File: config.mk
export PLATFORM = asap7
export DESIGN_NAME = lcd_hd44780_ctrl
export DESIGN_NICKNAME = d
export VERILOG_FILES = /design/src/rtl/lcd_pkg.sv /design/src/rtl/lcd_timer.sv /design/src/rtl/lcd_hd44780_ctrl.sv
export SDC_FILE = /design/constraint.sdc
export NUM_CORES = 1
export LEC_CHECK = 0
export BUFFER_PORTS_ARGS = -buffer_cell BUFx4_ASAP7_75t_R
export CAP_MARGIN = 20
export CORE_UTILIZATION = 40
export CORNER = BC
export DETAILED_ROUTE_END_ITERATION = 12
export PLACE_DENSITY = 0.65
export SLEW_MARGIN = 30
export SYNTH_ARGS = -nofsm -noshare
export SYNTH_HDL_FRONTEND = slang
export SYNTH_SLANG_ARGS = --single-unit
File: constraint.sdc
# times in ps, capacitances in fF
create_clock -name clk -period 440 [get_ports clk]
set_input_delay 44 -clock clk [delete_from_list [all_inputs] [get_ports clk]]
set_output_delay 44 -clock clk [all_outputs]
set_load 3 [all_outputs]
File: src/rtl/lcd_pkg.sv
// Shared definitions for the HD44780 controller: FSM states, init command ROM,
// request-bus field positions and E-strobe timing in microseconds.
package lcd_pkg;

    typedef enum logic [1:0] {
        PWR_WAIT = 2'd0,
        INIT     = 2'd1,
        READY    = 2'd2,
        SEND     = 2'd3
    } lcd_state_t;

    // Power-up command sequence, issued in this order.
    localparam logic [7:0] INIT_FUNC_SET = 8'h38;
    localparam logic [7:0] INIT_DISP_ON  = 8'h0C;
    localparam logic [7:0] INIT_CLEAR    = 8'h01;
    localparam logic [7:0] INIT_ENTRY    = 8'h06;

    // Request bus layout: {rs, rw, data[7:0]}.
    localparam int RS_BIT = 9;
    localparam int RW_BIT = 8;

    // E strobe: setup after rs/data become valid, then pulse width.
    localparam int E_SETUP_US = 1;
    localparam int E_PULSE_US = 12;

    // Init ROM lookup by command index.
    function automatic logic [7:0] init_cmd(input logic [1:0] idx);
        logic [7:0] cmd;
        case (idx)
            2'd0:    cmd = INIT_FUNC_SET;
            2'd1:    cmd = INIT_DISP_ON;
            2'd2:    cmd = INIT_CLEAR;
            default: cmd = INIT_ENTRY;
        endcase
        return cmd;
    endfunction

    // Clear (0x01) and return-home (0x02) need the long settle time.
    function automatic logic is_slow_cmd(input logic rs, input logic [7:0] data);
        return !rs && ((data == 8'h01) || (data == 8'h02));
    endfunction

endpackage

File: src/rtl/lcd_timer.sv
// Loadable down-counter. done is high while the count sits at zero; the
// controller reloads on done, so within a command it marks the final cycle.
module lcd_timer #(
    parameter int W = 8
) (
    input  logic         clk,
    input  logic         rst,
    input  logic         load,
    input  logic [W-1:0] load_val,
    output logic [W-1:0] count,
    output logic         done
);

    logic [W-1:0] count_q;
    logic [W-1:0] count_d;

    // Load takes priority; otherwise count down and park at zero.
    always_comb begin
        count_d = count_q;
        if (load) begin
            count_d = load_val;
        end else if (count_q != '0) begin
            count_d = count_q - W'(1);
        end
    end

    // Counter register.
    always_ff @(posedge clk) begin
        if (rst) begin
            count_q <= '0;
        end else begin
            count_q <= count_d;
        end
    end

    assign count = count_q;
    assign done  = (count_q == '0);

endmodule

File: src/rtl/lcd_hd44780_ctrl.sv
// HD44780 16x2 write-only controller: power-up wait, fixed init sequence,
// then executes one {rs,data} word per lcd_enable while lcd_busy is low.
module lcd_hd44780_ctrl
    import lcd_pkg::*;
#(
    parameter int CLK_MHZ  = 50,
    parameter int T_PWR_US = 50000,
    parameter int T_CMD_US = 50,
    parameter int T_CLR_US = 2000
) (
    input  logic       clk,
    input  logic       rst,
    input  logic       lcd_enable,
    input  logic [9:0] lcd_bus,
    output logic       lcd_busy,
    output logic       lcd_rs,
    output logic       lcd_rw,
    output logic       lcd_e,
    output logic [7:0] lcd_data,
    output logic       lcd_on
);

    localparam int TW = $clog2(T_PWR_US * CLK_MHZ) + 1;

    // Timer reload values are "length - 1" so done lands on the last cycle.
    localparam logic [TW-1:0] PWR_LAST = TW'(T_PWR_US * CLK_MHZ - 1);
    localparam logic [TW-1:0] CMD_LAST = TW'(T_CMD_US * CLK_MHZ - 1);
    localparam logic [TW-1:0] CLR_LAST = TW'(T_CLR_US * CLK_MHZ - 1);
    localparam logic [TW-1:0] E_ON     = TW'(E_SETUP_US * CLK_MHZ);
    localparam logic [TW-1:0] E_OFF    = TW'((E_SETUP_US + E_PULSE_US) * CLK_MHZ);

    lcd_state_t    state_q, state_d;
    logic [1:0]    idx_q, idx_d;
    logic [TW-1:0] last_q, last_d;
    logic          busy_q, busy_d;
    logic          e_q, e_d;
    logic          rs_q, rs_d;
    logic [7:0]    data_q, data_d;
    logic          on_q, on_d;

    logic          tmr_load;
    logic [TW-1:0] tmr_val;
    logic [TW-1:0] tmr_count;
    logic          tmr_done;
    logic [TW-1:0] elapsed_next;
    logic          strobe_next;
    logic [1:0]    idx_next;
    logic          rw_unused;

    // The rw bit of a request is ignored: the panel is only ever written.
    assign rw_unused = lcd_bus[RW_BIT];

    function automatic logic [TW-1:0] cmd_last(input logic rs, input logic [7:0] data);
        return is_slow_cmd(rs, data) ? CLR_LAST : CMD_LAST;
    endfunction

    lcd_timer #(.W(TW)) u_timer (
        .clk      (clk),
        .rst      (rst),
        .load     (tmr_load),
        .load_val (tmr_val),
        .count    (tmr_count),
        .done     (tmr_done)
    );

    // E level for the next cycle of the current command; a finishing command
    // always hands over to a fresh command or READY, both of which start low.
    always_comb begin
        elapsed_next = last_q - tmr_count + TW'(1);
        strobe_next  = !tmr_done && (elapsed_next >= E_ON) && (elapsed_next < E_OFF);
        idx_next     = idx_q + 2'd1;
    end

    // Next-state and registered-output logic for the controller FSM.
    always_comb begin
        state_d  = state_q;
        idx_d    = idx_q;
        last_d   = last_q;
        busy_d   = busy_q;
        e_d      = 1'b0;
        rs_d     = rs_q;
        data_d   = data_q;
        on_d     = 1'b1;
        tmr_load = 1'b0;
        tmr_val  = last_q;
        case (state_q)
            PWR_WAIT: begin
                busy_d = 1'b1;
                if (!on_q) begin
                    // First cycle out of reset: arm the power-up wait.
                    tmr_load = 1'b1;
                    tmr_val  = PWR_LAST;
                end else if (tmr_done) begin
                    state_d  = INIT;
                    idx_d    = 2'd0;
                    rs_d     = 1'b0;
                    data_d   = init_cmd(2'd0);
                    last_d   = cmd_last(1'b0, init_cmd(2'd0));
                    tmr_load = 1'b1;
                    tmr_val  = cmd_last(1'b0, init_cmd(2'd0));
                end
            end
            INIT: begin
                e_d = strobe_next;
                if (tmr_done) begin
                    if (idx_q == 2'd3) begin
                        state_d = READY;
                        busy_d  = 1'b0;
                    end else begin
                        idx_d    = idx_next;
                        data_d   = init_cmd(idx_next);
                        last_d   = cmd_last(1'b0, init_cmd(idx_next));
                        tmr_load = 1'b1;
                        tmr_val  = cmd_last(1'b0, init_cmd(idx_next));
                    end
                end
            end
            READY: begin
                if (lcd_enable) begin
                    state_d  = SEND;
                    busy_d   = 1'b1;
                    rs_d     = lcd_bus[RS_BIT];
                    data_d   = lcd_bus[7:0];
                    last_d   = cmd_last(lcd_bus[RS_BIT], lcd_bus[7:0]);
                    tmr_load = 1'b1;
                    tmr_val  = cmd_last(lcd_bus[RS_BIT], lcd_bus[7:0]);
                end
            end
            SEND: begin
                e_d = strobe_next;
                if (tmr_done) begin
                    state_d = READY;
                    busy_d  = 1'b0;
                end
            end
            default: begin
                state_d = PWR_WAIT;
                busy_d  = 1'b1;
            end
        endcase
    end

    // State and output registers; reset aborts any strobe in progress.
    always_ff @(posedge clk) begin
        if (rst) begin
            state_q <= PWR_WAIT;
            idx_q   <= 2'd0;
            last_q  <= '0;
            busy_q  <= 1'b1;
            e_q     <= 1'b0;
            rs_q    <= 1'b0;
            data_q  <= 8'h00;
            on_q    <= 1'b0;
        end else begin
            state_q <= state_d;
            idx_q   <= idx_d;
            last_q  <= last_d;
            busy_q  <= busy_d;
            e_q     <= e_d;
            rs_q    <= rs_d;
            data_q  <= data_d;
            on_q    <= on_d;
        end
    end

    assign lcd_busy = busy_q;
    assign lcd_e    = e_q;
    assign lcd_rs   = rs_q;
    assign lcd_rw   = 1'b0;
    assign lcd_data = data_q;
    assign lcd_on   = on_q;

endmodule
==> results of run 1 <==
-- flip-flops by register name, indices dropped and copies added, names as in the netlist --
register and cells:
lcd_e 1, idx_q 2, last_q 23, lcd_busy 1, u_timer.count 23, lcd_rs 1, lcd_on 1, lcd_data 8
state_q 2
-- through the flow --
step                      area [sq um]  total power, mW  setup WS (ps)
after floorplan                   76.1            0.411           76.3
after global placement            78.5            0.424           61.3
after detailed placement          78.5            0.425           57.8
after CTS                         80.1            0.581           60.9
after global routing              80.1            0.596           48.5
final                             80.1            0.579           62.4
-- power by group --
| part | internal (mW) | switching, mW | total (mW) |
|---|---|---|---|
| registers | 0.221 | 0.0166 | 0.237 |
| logic | 0.101 | 0.0800 | 0.181 |
| clock network | 0.0806 | 0.0802 | 0.161 |
| total | 0.403 | 0.177 | 0.579 |
-- critical path, delay by kind of cell (launching register included) --
kind | cells | cell delay (ps)
DFF | 1 | 53
adders and majority gates | 1 | 21
xor gates and xnor gates | 2 | 48
and+or+nand+nor | 6 | 164
buffers and inverters | 1 | 14
AOI/OAI and AO/OA | 3 | 67
-- cells in the mapped netlist (16+ instances only) --
cell type / count / area [sq um]
AO21x1: 42 / 3.67
NOR2x1: 23 / 2.01
XNOR2x2: 55 / 8.82
AND5x1: 16 / 1.87
AOI21x1: 16 / 1.87
OA21x2: 43 / 4.39
DFFHQNx1: 62 / 18.1
INVx1: 64 / 2.80
AND2x2: 45 / 3.94
AND3x1: 35 / 3.06
BUFx2: 20 / 1.46
OA211x2: 25 / 2.92
NAND2x1: 21 / 1.84
OR3x1: 16 / 1.40
-- final timing paths --
path | start | to | slack (ps) | depth (start not counted)
min reg2reg | last_q[22]$_SDFFE_PP0P_ | last_q[22]$_SDFFE_PP0P_ | 40 | 1
min | rst | lcd_rs$_SDFFE_PP0P_ | 20 | 2
max reg2reg | u_timer.count[1]$_SDFFE_PP0P_ | lcd_e$_SDFF_PP0_ | 62 | 13
max | u_timer.count[1]$_SDFFE_PP0P_ | lcd_e$_SDFF_PP0_ | 62 | 13
-- cell families after synthesis --
logic type / after synthesis / synth area share [%]
other: 1 / 0.0574
DFF: 62 / 23.7
AOI/OAI and AO/OA: 173 / 26.5
adders and majority gates: 8 / 1.57
xor gates and xnor gates: 76 / 16.2
and+or+nand+nor: 191 / 24.3
buffers and inverters: 97 / 7.70
-- routing by layer --
| layer | vias up | share of wire (%) | track usage, % |
|---|---|---|---|
| M7 | - | 0 | 0 |
| M6 | 0 | 0 | 0 |
| M5 | 0 | 1.2 | 1.29 |
| M4 | 23 | 7.0 | 2.13 |
| M3 | 256 | 50 | 14.4 |
| M2 | 3000 | 42 | 16.3 |
| M1 | 2139 | - | - |
-- area by class of cell --
class,instances,area [sq um]
timing repair buffer,24,2.43
sequential,62,18.1
inverter,65,2.86
multi-input combinational,448,52.2
fill,912,106
tie,1,0.0437
clock buffer,13,1.46
clock inverter,2,0.175
tap,100,2.92
==> metrics.txt, run 1 <==
# TYPE chip_impl_metric gauge
chip_impl_info{name="run_status",value="completed"} 1
chip_impl_metric{name="vias_per_std_cell",unit=""} 7.58
chip_impl_metric{name="max_capacitance_violation_count",unit=""} 0
chip_impl_metric{name="synth.net_count",unit=""} 623
chip_impl_metric{name="ctsHtreeMaxLevel",unit=""} 3
chip_impl_info{name="mostFrequentLayoutCell",value="INVx1"} 1
chip_impl_metric{name="synthCells",unit=""} 608
chip_impl_metric{name="routedWlPerCell",unit="microns"} 1.99
chip_impl_metric{name="syn_area",unit="sq um"} 76.1
chip_impl_metric{name="globalplace.congestion",unit=""} 0.584
chip_impl_metric{name="hpwl",unit="microns"} 1100
chip_impl_metric{name="share_of_the_yosys_chip_area_belonging_to_registers",unit="%"} 23.7
chip_impl_metric{name="floorplan.io_pins",unit=""} 26
chip_impl_metric{name="synthesis.yosys.warnings",unit=""} 1
chip_impl_metric{name="m4_wirelength",unit="microns"} 99
chip_impl_info{name="type_of_element_capturing_the_critical_path",value="register"} 1
chip_impl_info{name="final_cell_mix",value="64 x INVx1, 62 x DFFHQNx1, 55 x XNOR2x2"} 1
chip_impl_metric{name="post_synthesis_async_set_or_reset_flop_share",unit="%"} 0
chip_impl_metric{name="post_cts_resize_count",unit=""} 0
chip_impl_metric{name="period_needed",unit="ps"} 378
chip_impl_metric{name="finalClockSkew",unit="ps"} 2.97
chip_impl_metric{name="route.vias.total",unit=""} 5418
chip_impl_metric{name="detail_route.first_pass.iterations",unit=""} 4
chip_impl_metric{name="route.final.wire_length",unit="microns"} 1420
chip_impl_info{name="grt_setup_unrepaired",value="false"} 1
chip_impl_metric{name="final_hold_violation_count",unit=""} 0
chip_impl_metric{name="finish.cell_count_without_fillers",unit=""} 715
chip_impl_info{name="criticalPathCategory",value="reg -> reg"} 1
chip_impl_info{name="path_type_of_the_worst_min_delay_path",value="in -> reg"} 1
chip_impl_metric{name="cts_setup_buffers",unit=""} 0
chip_impl_metric{name="crit_path_max_incr_delay",unit="ps"} 53
chip_impl_metric{name="final_layout_size_suffix_gt1_share",unit="%"} 41.6
chip_impl_metric{name="tritoncts_num_sinks",unit=""} 62
chip_impl_metric{name="floorplan.core_area",unit="sq um"} 186
chip_impl_metric{name="ys_seq_elements",unit=""} 62
chip_impl_metric{name="clkSlewWorstSetupHoldPaths",unit="ps"} 16
chip_impl_metric{name="clock_latency",unit="ps"} 47
chip_impl_metric{name="arrival",unit="ps"} 417
chip_impl_metric{name="dieHeight",unit="microns"} 15.8
chip_impl_metric{name="placement.io_buffers",unit=""} 23
chip_impl_info{name="timing.critical_path.slowest_stage_cell",value="DFFHQNx1"} 1
chip_impl_metric{name="post_cts_hold_buffer_count",unit=""} 0
chip_impl_metric{name="final_nets",unit=""} 626
chip_impl_metric{name="utilization",unit="%"} 43.1
chip_impl_metric{name="total_negative_slack_for_setup_checks",unit="ps"} 0
chip_impl_metric{name="die_x",unit="microns"} 15.8
chip_impl_metric{name="power.density_cell_area",unit="mW/mm^2"} 7230
chip_impl_metric{name="first_global_vias",unit=""} 4863
chip_impl_metric{name="dr.first_iter.drc_count",unit=""} 170
chip_impl_metric{name="fmax",unit="GHz"} 2.65
chip_impl_metric{name="worst-path-max-fanout",unit=""} 6
chip_impl_metric{name="p_leak",unit="nW"} 55.2
chip_impl_info{name="clock_tree.root_cell",value="BUFx4"} 1
chip_impl_metric{name="synth.avg_cell_area",unit="sq um"} 0.125
chip_impl_metric{name="layout-area-overhead-vs-synth",unit="%"} 5.23
chip_impl_metric{name="drt.antenna.violating_nets",unit=""} 0
chip_impl_metric{name="floorplan.initialDensity",unit="%"} 41.0
chip_impl_metric{name="cts-buffers-inserted",unit=""} 9
chip_impl_metric{name="grtUsageTotal",unit="%"} 7.05
chip_impl_metric{name="critical_path_required",unit="ps"} 479
chip_impl_metric{name="length_of_routed_wiring_on_m2",unit="microns"} 591
chip_impl_metric{name="antenna-diode-count",unit=""} 0
chip_impl_metric{name="timing.final.crit_share",unit="%"} 85.8
chip_impl_metric{name="timing.max_slew.rel_slack",unit="%"} 67.4
chip_impl_metric{name="worstMarginPinSlew",unit="ps"} 104
chip_impl_metric{name="slew_violations",unit=""} 0
chip_impl_info{name="synth_flop_cell",value="DFFHQNx1"} 1
chip_impl_metric{name="rows",unit=""} 50
chip_impl_metric{name="grt_pass1_wl",unit="microns"} 2290
chip_impl_info{name="crit_chain",value="XNOR2x2, OR3x1, FAx1, INVx1, OR4x1, AOI22x1, OR3x2, AO31x2, AO21x2, XNOR2x1, AND4x1, AND5x1, AND5x2"} 1
chip_impl_metric{name="clockBufferDepth",unit=""} 2
chip_impl_metric{name="drc",unit=""} 0
chip_impl_metric{name="timing.final.setup_violations",unit=""} 0
chip_impl_metric{name="grt_start_max_net_pins",unit=""} 24
chip_impl_info{name="startpoint_type_of_the_worst_setup_path",value="register"} 1
chip_impl_metric{name="netlist-cell-type-count",unit=""} 54
chip_impl_info{name="tritoncts",value="done"} 1
chip_impl_metric{name="die_outline_area",unit="sq um"} 250
chip_impl_metric{name="vdd.ir_drop.worst",unit="mV"} 2.05
chip_impl_metric{name="hold_slack",unit="ps"} 19.9
chip_impl_metric{name="routed-wl-m3",unit="microns"} 715
chip_impl_metric{name="placed_cells",unit=""} 700
chip_impl_metric{name="grt_remaining_overflow",unit=""} 0
Note: power is estimated with default switching activity, not from simulation.
==> run 2: changes to the inputs <==
--- a/config.mk
+++ b/config.mk
@@ -5,12 +5,14 @@
 export SDC_FILE = /design/constraint.sdc
 export NUM_CORES = 1
 export LEC_CHECK = 0
+export ABC_AREA = 1
 export BUFFER_PORTS_ARGS = -buffer_cell BUFx4_ASAP7_75t_R
 export CAP_MARGIN = 20
 export CORE_UTILIZATION = 40
 export CORNER = BC
 export DETAILED_ROUTE_END_ITERATION = 12
 export PLACE_DENSITY = 0.65
+export SETUP_SLACK_MARGIN = 20.0
 export SLEW_MARGIN = 30
 export SYNTH_ARGS = -nofsm -noshare
 export SYNTH_HDL_FRONTEND = slang
==> metrics.txt, run 2 <==
# TYPE chip_impl_metric gauge
chip_impl_metric{name="synth.net_count",unit=""} 729
chip_impl_metric{name="clockBufferDepth",unit=""} 2
chip_impl_metric{name="period_needed",unit="ps"} 340
chip_impl_metric{name="grt_start_max_net_pins",unit=""} 24
chip_impl_metric{name="netlist-cell-type-count",unit=""} 38
chip_impl_info{name="grt_setup_unrepaired",value="false"} 1
chip_impl_info{name="final_cell_mix",value="128 x INVx1, 65 x NAND2x1, 62 x AO21x1, 62 x DFFHQNx1, 54 x NOR2x1"} 1
chip_impl_info{name="synth_flop_cell",value="DFFHQNx1"} 1
chip_impl_metric{name="grt_pass1_wl",unit="microns"} 2310
chip_impl_metric{name="drc",unit=""} 0
chip_impl_metric{name="grtUsageTotal",unit="%"} 6.68
chip_impl_metric{name="post-place-ws",unit="ps"} 94.9
chip_impl_metric{name="clkSlewWorstSetupHoldPaths",unit="ps"} 18
chip_impl_metric{name="clockPowerShare",unit="%"} 34.5
chip_impl_info{name="crit_start",value="u_timer.count[3]$_SDFFE_PP0P_"} 1
chip_impl_metric{name="finalClockSkew",unit="ps"} 3.34
chip_impl_info{name="timing.critical_path.slowest_stage_cell",value="DFFHQNx1"} 1
chip_impl_metric{name="synth.avg_cell_area",unit="sq um"} 0.113
chip_impl_info{name="path_delay_family",value="simple AND/OR/NAND/NOR gates"} 1
chip_impl_metric{name="place_area",unit="sq um"} 84.8
chip_impl_metric{name="layout_setup_ws",unit="ps"} 99.9
chip_impl_metric{name="cts_setup_buffers",unit=""} 0
chip_impl_metric{name="power.internal",unit="mW"} 0.464
chip_impl_metric{name="floorplan.initialDensity",unit="%"} 40.6
chip_impl_metric{name="vdd.ir_drop.worst",unit="mV"} 2.36
chip_impl_metric{name="worstSetupPathDepth",unit=""} 13
chip_impl_metric{name="floorplan.core_area",unit="sq um"} 199
chip_impl_metric{name="globalplace.congestion",unit=""} 0.550
chip_impl_info{name="yosys.area.top_type",value="DFFHQNx1"} 1
chip_impl_metric{name="layout-area-overhead-vs-synth",unit="%"} 8.25
chip_impl_metric{name="die_x",unit="microns"} 16.2
chip_impl_info{name="tritoncts",value="done"} 1
chip_impl_metric{name="hpwl",unit="microns"} 1130
chip_impl_metric{name="critical_path_required",unit="ps"} 480
chip_impl_metric{name="route.vias.total",unit=""} 5415
chip_impl_metric{name="routedWlPerCell",unit="microns"} 1.62
chip_impl_info{name="synth_area_leaders",value="DFFHQNx1 22%, XOR2x2 9.5%, NAND2x1 7.0%, INVx1 6.9%, AO21x1 6.7%"} 1
chip_impl_info{name="path_type_of_the_worst_min_delay_path",value="in -> reg"} 1
chip_impl_info{name="synth.cells.most_frequent",value="128 x INVx1, 65 x NAND2x1, 62 x AO21x1, 62 x DFFHQNx1, 54 x NOR2x1"} 1
chip_impl_metric{name="power.density_cell_area",unit="mW/mm^2"} 7900
chip_impl_metric{name="crit_buf_inv",unit=""} 2
chip_impl_metric{name="max_capacitance_violation_count",unit=""} 0
chip_impl_metric{name="p_comb_share",unit="%"} 31.6
chip_impl_metric{name="die_outline_area",unit="sq um"} 263
chip_impl_info{name="worst_path_most_repeated_cell",value="NOR2x2"} 1
chip_impl_metric{name="share_of_the_synthesized_area_in_the_top_cell_type",unit="%"} 22.4
chip_impl_metric{name="rows",unit=""} 52
chip_impl_info{name="crit_path_end",value="last_q[10]$_SDFFE_PP0P_"} 1
chip_impl_info{name="clock_tree.root_cell",value="BUFx4"} 1
chip_impl_metric{name="timing.max_slew.rel_slack",unit="%"} 71.1
chip_impl_metric{name="p_leak",unit="nW"} 60.8
chip_impl_metric{name="detail_route.first_pass.iterations",unit=""} 3
chip_impl_metric{name="post_synthesis_async_set_or_reset_flop_share",unit="%"} 0
chip_impl_metric{name="dr.first_iter.drc_count",unit=""} 66
chip_impl_metric{name="fin_area",unit="sq um"} 87.4
chip_impl_metric{name="design_power_total",unit="mW"} 0.690
chip_impl_metric{name="placement.io_buffers",unit=""} 23
chip_impl_info{name="synth_most_common_cell",value="INVx1"} 1
chip_impl_metric{name="post_cts_resize_count",unit=""} 0
chip_impl_info{name="mostFrequentLayoutCell",value="INVx1"} 1
chip_impl_metric{name="timing.final.setup_violations",unit=""} 0
chip_impl_info{name="r2r_end",value="last_q[10]$_SDFFE_PP0P_"} 1
chip_impl_metric{name="grt_remaining_overflow",unit=""} 0
chip_impl_info{name="worstReg2RegStart",value="u_timer.count[3]$_SDFFE_PP0P_"} 1
chip_impl_metric{name="synthCells",unit=""} 714
chip_impl_metric{name="share_of_the_yosys_chip_area_belonging_to_registers",unit="%"} 22.4
chip_impl_info{name="type_of_element_capturing_the_critical_path",value="register"} 1
chip_impl_metric{name="crit_path_max_incr_delay",unit="ps"} 61
chip_impl_metric{name="ctsHtreeMaxLevel",unit=""} 3
chip_impl_metric{name="final_layout_size_suffix_gt1_share",unit="%"} 29.6
chip_impl_metric{name="hold_slack",unit="ps"} 15.4
chip_impl_metric{name="tritoncts_num_sinks",unit=""} 62
chip_impl_metric{name="final_hold_violation_count",unit=""} 0
chip_impl_metric{name="worst-path-max-fanout",unit=""} 12
chip_impl_metric{name="drt.antenna.violating_nets",unit=""} 0
chip_impl_metric{name="timing.final.crit_share",unit="%"} 77.3
chip_impl_metric{name="clock_latency",unit="ps"} 48
chip_impl_metric{name="antenna-diode-count",unit=""} 0
chip_impl_metric{name="first_global_vias",unit=""} 5082
chip_impl_metric{name="floorplan.io_pins",unit=""} 26
chip_impl_info{name="startpoint_type_of_the_worst_setup_path",value="register"} 1
chip_impl_metric{name="arrival",unit="ps"} 380
chip_impl_metric{name="post_cts_hold_buffer_count",unit=""} 0
chip_impl_metric{name="fmax",unit="GHz"} 2.94
chip_impl_info{name="crit_chain",value="NAND2x2, NOR2x2, NAND2x2, NOR2x2, NAND3x2, NOR2x2, NAND3x2, NOR2x2, INVx1, BUFx3, AO21x1, AO21x1, AND2x2"} 1
chip_impl_metric{name="worstMarginPinSlew",unit="ps"} 92.3
chip_impl_metric{name="slew_violations",unit=""} 0
chip_impl_metric{name="route.final.wire_length",unit="microns"} 1370
chip_impl_metric{name="syn_area",unit="sq um"} 80.7
chip_impl_metric{name="power.share.sequential",unit="%"} 33.9
chip_impl_metric{name="cts-buffers-inserted",unit=""} 9
chip_impl_metric{name="net-switching-power",unit="mW"} 0.226
chip_impl_metric{name="netSwitchingFraction",unit="%"} 32.7
chip_impl_metric{name="vias_per_std_cell",unit=""} 6.42
chip_impl_metric{name="ys_seq_elements",unit=""} 62
chip_impl_metric{name="dieHeight",unit="microns"} 16.2
chip_impl_info{name="criticalPathCategory",value="reg -> reg"} 1
chip_impl_metric{name="total_negative_slack_for_setup_checks",unit="ps"} 0
chip_impl_metric{name="final_nets",unit=""} 749
chip_impl_metric{name="worst_reg_to_reg_cells",unit=""} 13
chip_impl_metric{name="synthesis.yosys.warnings",unit=""} 1
chip_impl_metric{name="r2r_slack",unit="ps"} 100
chip_impl_info{name="run_status",value="completed"} 1
## run 2: cell types whose count changed in the layout (fill, tap and decap cells not counted), moves of 11 or more
cell / before / now
NOR2x1: 23 / 54
OAI21x1: 5 / 42
XNOR2x2: 55 / 14
OR3x1: 16 / 5
XOR2x2: 12 / 48
OA211x2: 25 / 1
AO21x1: 42 / 62
INVx1: 64 / 128
NAND2x1: 21 / 65
AOI21x1: 16 / 37
AND5x1: 16 / 0
## run 2: kinds of logic after synthesis
logic type | Yosys count | share of synthesized area [%]
fa+ha+maj | 2 | 0.506
flops | 62 | 22.4
other cells | 1 | 0.0542
compound gates | 203 | 26.9
simple gates | 236 | 28.8
buf+inv | 148 | 9.07
xor+xnor | 62 | 12.3
## run 2: power groups by stage
stage,Sequential [mW],Clock [mW],Combinational [mW]
after detailed placement,0.242,0,0.219
after floorplan,0.238,0,0.202
final,0.234,0.238,0.218
after global placement,0.242,0,0.219
after CTS,0.234,0.239,0.220
after global routing,0.235,0.245,0.229
## run 2: metal layers
metal	GRT usage (%)	share of wire (%)	vias to the layer above	routed length [microns]
M2	15.6	45	2952	610
M1	-	-	2322	-
M5	1.38	1.3	0	18
M6	0	0	0	0
M4	1.67	4.6	18	63
M7	0	0	-	0
M3	13.6	49	123	675
## run 2: area by class of cell
cell class	count	area (sq um)
Fill cell	1074	111
Multi-Input combinational cell	503	55.3
Sequential cell	62	18.1
Inverter	132	5.86
Tap cell	104	3.03
Timing Repair Buffer	25	2.52
Clock buffer	13	2.26
Clock inverter	3	0.306
Tie cell	1	0.0437
## run 2: worst reg2reg max path: stages, from the launching register on
cell	delay (ps)
DFFHQNx1	61
NAND2x2	21
NOR2x2	11
NAND2x2	14
NOR2x2	18
NAND3x2	18
NOR2x2	19
NAND3x2	21
NOR2x2	28
INVx1	34
BUFx3	27
AO21x1	29
AO21x1	18
AND2x2	14
## run 2: worst min-delay path by stage
stage                             from                             to  depth (start not counted)
2_1_floorplan  last_q[22]$_SDFFE_PP0P_        last_q[22]$_SDFFE_PP0P_                          2
3_3_place_gp   last_q[22]$_SDFFE_PP0P_        last_q[22]$_SDFFE_PP0P_                          2
3_5_place_dp   last_q[22]$_SDFFE_PP0P_        last_q[22]$_SDFFE_PP0P_                          2
4_1_cts                            rst  u_timer.count[6]$_SDFFE_PP0P_                          2
5_1_grt                            rst  u_timer.count[6]$_SDFFE_PP0P_                          2
6_report                           rst  u_timer.count[6]$_SDFFE_PP0P_                          2
## run 2: per-stage QoR
step / instances / utilization, %
finish: 843 / 44.0
CTS: 843 / 44.0
global placement: 827 / 42.7
global route: 843 / 44.0
detailed placement: 827 / 42.7
floorplan: 714 / -
==> run 3: changes to the inputs <==
--- a/config.mk
+++ b/config.mk
@@ -11,7 +11,7 @@
 export CORE_UTILIZATION = 40
 export CORNER = BC
 export DETAILED_ROUTE_END_ITERATION = 12
-export PLACE_DENSITY = 0.65
+export PLACE_DENSITY = 0.67
 export SETUP_SLACK_MARGIN = 20.0
 export SLEW_MARGIN = 30
 export SYNTH_ARGS = -nofsm -noshare
==> constraint.sdc (replaced) <==
# times in ps, capacitances in fF
create_clock -name clk -period 290 [get_ports clk]
set_input_delay 29 -clock clk [delete_from_list [all_inputs] [get_ports clk]]
set_output_delay 29 -clock clk [all_outputs]
set_load 3 [all_outputs]
==> metrics.txt, run 3 (synthesis results as in run 2) <==
# TYPE chip_impl_metric gauge
chip_impl_metric{name="antenna-diode-count",unit=""} 0
chip_impl_metric{name="rows",unit=""} 52
chip_impl_metric{name="grtUsageTotal",unit="%"} 7.11
chip_impl_metric{name="final_nets",unit=""} 813
chip_impl_metric{name="fill_cell_total_of_the_finished_layout",unit=""} 1011
chip_impl_metric{name="worstMarginPinSlew",unit="ps"} 91.5
chip_impl_metric{name="detail_route.first_pass.iterations",unit=""} 4
chip_impl_metric{name="grt_pass1_wl",unit="microns"} 2460
chip_impl_info{name="path_delay_family",value="simple AND/OR/NAND/NOR gates"} 1
chip_impl_metric{name="vdd.ir_drop.worst",unit="mV"} 3.63
chip_impl_metric{name="worst-path-max-fanout",unit=""} 8
chip_impl_info{name="final_cell_mix",value="121 x INVx1, 61 x AO21x1, 59 x DFFHQNx1"} 1
chip_impl_metric{name="first_global_vias",unit=""} 5322
chip_impl_metric{name="routedWlPerCell",unit="microns"} 1.64
chip_impl_metric{name="floorplan.core_area",unit="sq um"} 199
chip_impl_info{name="run_status",value="completed"} 1
chip_impl_metric{name="arrival",unit="ps"} 318
chip_impl_metric{name="fmax",unit="GHz"} 3.67
chip_impl_metric{name="layout-area-overhead-vs-synth",unit="%"} 18.2
chip_impl_info{name="criticalPathCategory",value="reg -> reg"} 1
chip_impl_metric{name="final_hold_violation_count",unit=""} 0
chip_impl_metric{name="clock_latency",unit="ps"} 49
chip_impl_metric{name="critical_path_required",unit="ps"} 336
chip_impl_metric{name="design_power_total",unit="mW"} 1.10
chip_impl_metric{name="die_outline_area",unit="sq um"} 263
chip_impl_metric{name="vias_per_std_cell",unit=""} 6.31
chip_impl_info{name="startpoint_type_of_the_worst_setup_path",value="register"} 1
chip_impl_metric{name="floorplan.io_pins",unit=""} 26
chip_impl_metric{name="power.density_cell_area",unit="mW/mm^2"} 11500
chip_impl_metric{name="route.vias.total",unit=""} 5727
chip_impl_metric{name="placement.io_buffers",unit=""} 23
chip_impl_info{name="path_type_of_the_worst_min_delay_path",value="in -> reg"} 1
chip_impl_metric{name="grt_start_max_net_pins",unit=""} 24
chip_impl_metric{name="tritoncts_num_sinks",unit=""} 62
chip_impl_info{name="clock_tree.root_cell",value="BUFx4"} 1
chip_impl_metric{name="finalClockSkew",unit="ps"} 3.12
chip_impl_metric{name="slew_violations",unit=""} 0
chip_impl_metric{name="dieHeight",unit="microns"} 16.2
chip_impl_metric{name="layout.area.seq",unit="sq um"} 18.1
chip_impl_info{name="grt_setup_unrepaired",value="true"} 1
chip_impl_metric{name="drc",unit=""} 0
chip_impl_metric{name="grt_remaining_overflow",unit=""} 0
chip_impl_metric{name="ctsHtreeMaxLevel",unit=""} 3
chip_impl_metric{name="clockBufferDepth",unit=""} 2
chip_impl_metric{name="globalplace.congestion",unit=""} 0.558
chip_impl_metric{name="multi_input_comb_area",unit="sq um"} 56.4
chip_impl_metric{name="utilization",unit="%"} 48.0
chip_impl_metric{name="max_capacitance_violation_count",unit=""} 0
chip_impl_metric{name="dr.first_iter.drc_count",unit=""} 52
chip_impl_metric{name="period_needed",unit="ps"} 272
chip_impl_metric{name="crit_path_max_incr_delay",unit="ps"} 49
chip_impl_metric{name="floorplan.initialDensity",unit="%"} 40.6
chip_impl_metric{name="p_leak",unit="nW"} 70.7
chip_impl_info{name="crit_chain",value="NAND2x2, NOR2x2, NAND2x2, NOR2x2, NAND3x2, NOR2x2, NAND3x2, NOR2x2, BUFx6f, NAND2x2, BUFx6f, NAND2x2, AO21x1, AO21x1, AND2x2"} 1
chip_impl_metric{name="timing.max_slew.rel_slack",unit="%"} 71.4
chip_impl_metric{name="die_x",unit="microns"} 16.2
chip_impl_metric{name="timing.final.setup_violations",unit=""} 0
chip_impl_metric{name="hpwl",unit="microns"} 1180
chip_impl_metric{name="crit_buf_inv",unit=""} 2
chip_impl_metric{name="timing.final.crit_share",unit="%"} 93.9
chip_impl_info{name="mostFrequentLayoutCell",value="INVx1"} 1
chip_impl_metric{name="route.final.wire_length",unit="microns"} 1490
chip_impl_metric{name="clkSlewWorstSetupHoldPaths",unit="ps"} 19
chip_impl_metric{name="final_layout_size_suffix_gt1_share",unit="%"} 38.5
chip_impl_metric{name="drt.antenna.violating_nets",unit=""} 0
chip_impl_info{name="type_of_element_capturing_the_critical_path",value="register"} 1
chip_impl_info{name="tritoncts",value="done"} 1
chip_impl_info{name="timing.critical_path.slowest_stage_cell",value="DFFHQNx2"} 1
chip_impl_metric{name="cts-buffers-inserted",unit=""} 9
[run 3: routing by layer]
metal / GRT usage [%] / vias up / wire, microns
M7: 0 / - / 0
M6: 0 / 0 / 0
M5: 1.50 / 0 / 19
M4: 1.72 / 18 / 92
M3: 13.8 / 180 / 733
M2: 17.5 / 3081 / 645
M1: - / 2448 / -
[run 3: timing repair]
action / in CTS / in global routing
pin swaps: 15 / 33
setup buffers: 11 / 16
setup endpoints to repair: 53 / 45
cloned: 0 / 3
hold endpoints to repair: 4 / 0
hold buffers: 1 / 0
resized for setup: 17 / 33
[run 3: worst paths after layout]
check                                      from                      end  slack [ps]  depth (start not counted)
setup / recovery  u_timer.count[1]$_SDFFE_PP0P_   last_q[3]$_SDFFE_PP0P_          18                         15
setup reg to reg  u_timer.count[1]$_SDFFE_PP0P_   last_q[3]$_SDFFE_PP0P_          18                         15
hold reg to reg         last_q[22]$_SDFFE_PP0P_  last_q[22]$_SDFFE_PP0P_          45                          2
hold / removal                              rst  state_q[0]$_SDFFE_PP0P_          10                          3
[run 3: final cells by class]
class,count,share of cell area [%]
clock buffer,12,2.34
clock inverter,4,0.672
inverter,132,6.39
multi-input combinational,503,59.1
sequential,62,19.0
tap,104,3.18
tie,1,0.0458
timing repair buffer,87,9.12
timing repair inverter,2,0.138
[run 3: through the flow]
stage	hold WS [ps]	instance area, sq um	setup TNS [ps]	setup slack (ps)	cells
final	10.0	95.4	0	17.8	907
after CTS	9.60	92.1	0	14.0	888
after global placement	44.3	87.8	-4.41	-3.41	860
after floorplan	33.8	80.9	-44.7	-7.91	714
after detailed placement	44.4	87.8	-11.9	-6.72	860
after global routing	8.84	95.4	0	8.14	907
[run 3: power breakdown]
part	leakage, nW	switching [mW]	internal, mW
logic	58.1	0.201	0.178
registers	10.2	0.0129	0.336
clock network	2.41	0.150	0.223
[run 3: worst reg2reg max path: stages, from the launching register on]
cell and delay (ps):
DFFHQNx2 49, NAND2x2 16, NOR2x2 11, NAND2x2 11
NOR2x2 13, NAND3x2 16, NOR2x2 13, NAND3x2 18
NOR2x2 16, BUFx6f 18, NAND2x2 12, BUFx6f 24
NAND2x2 8, AO21x1 15, AO21x1 15, AND2x2 14
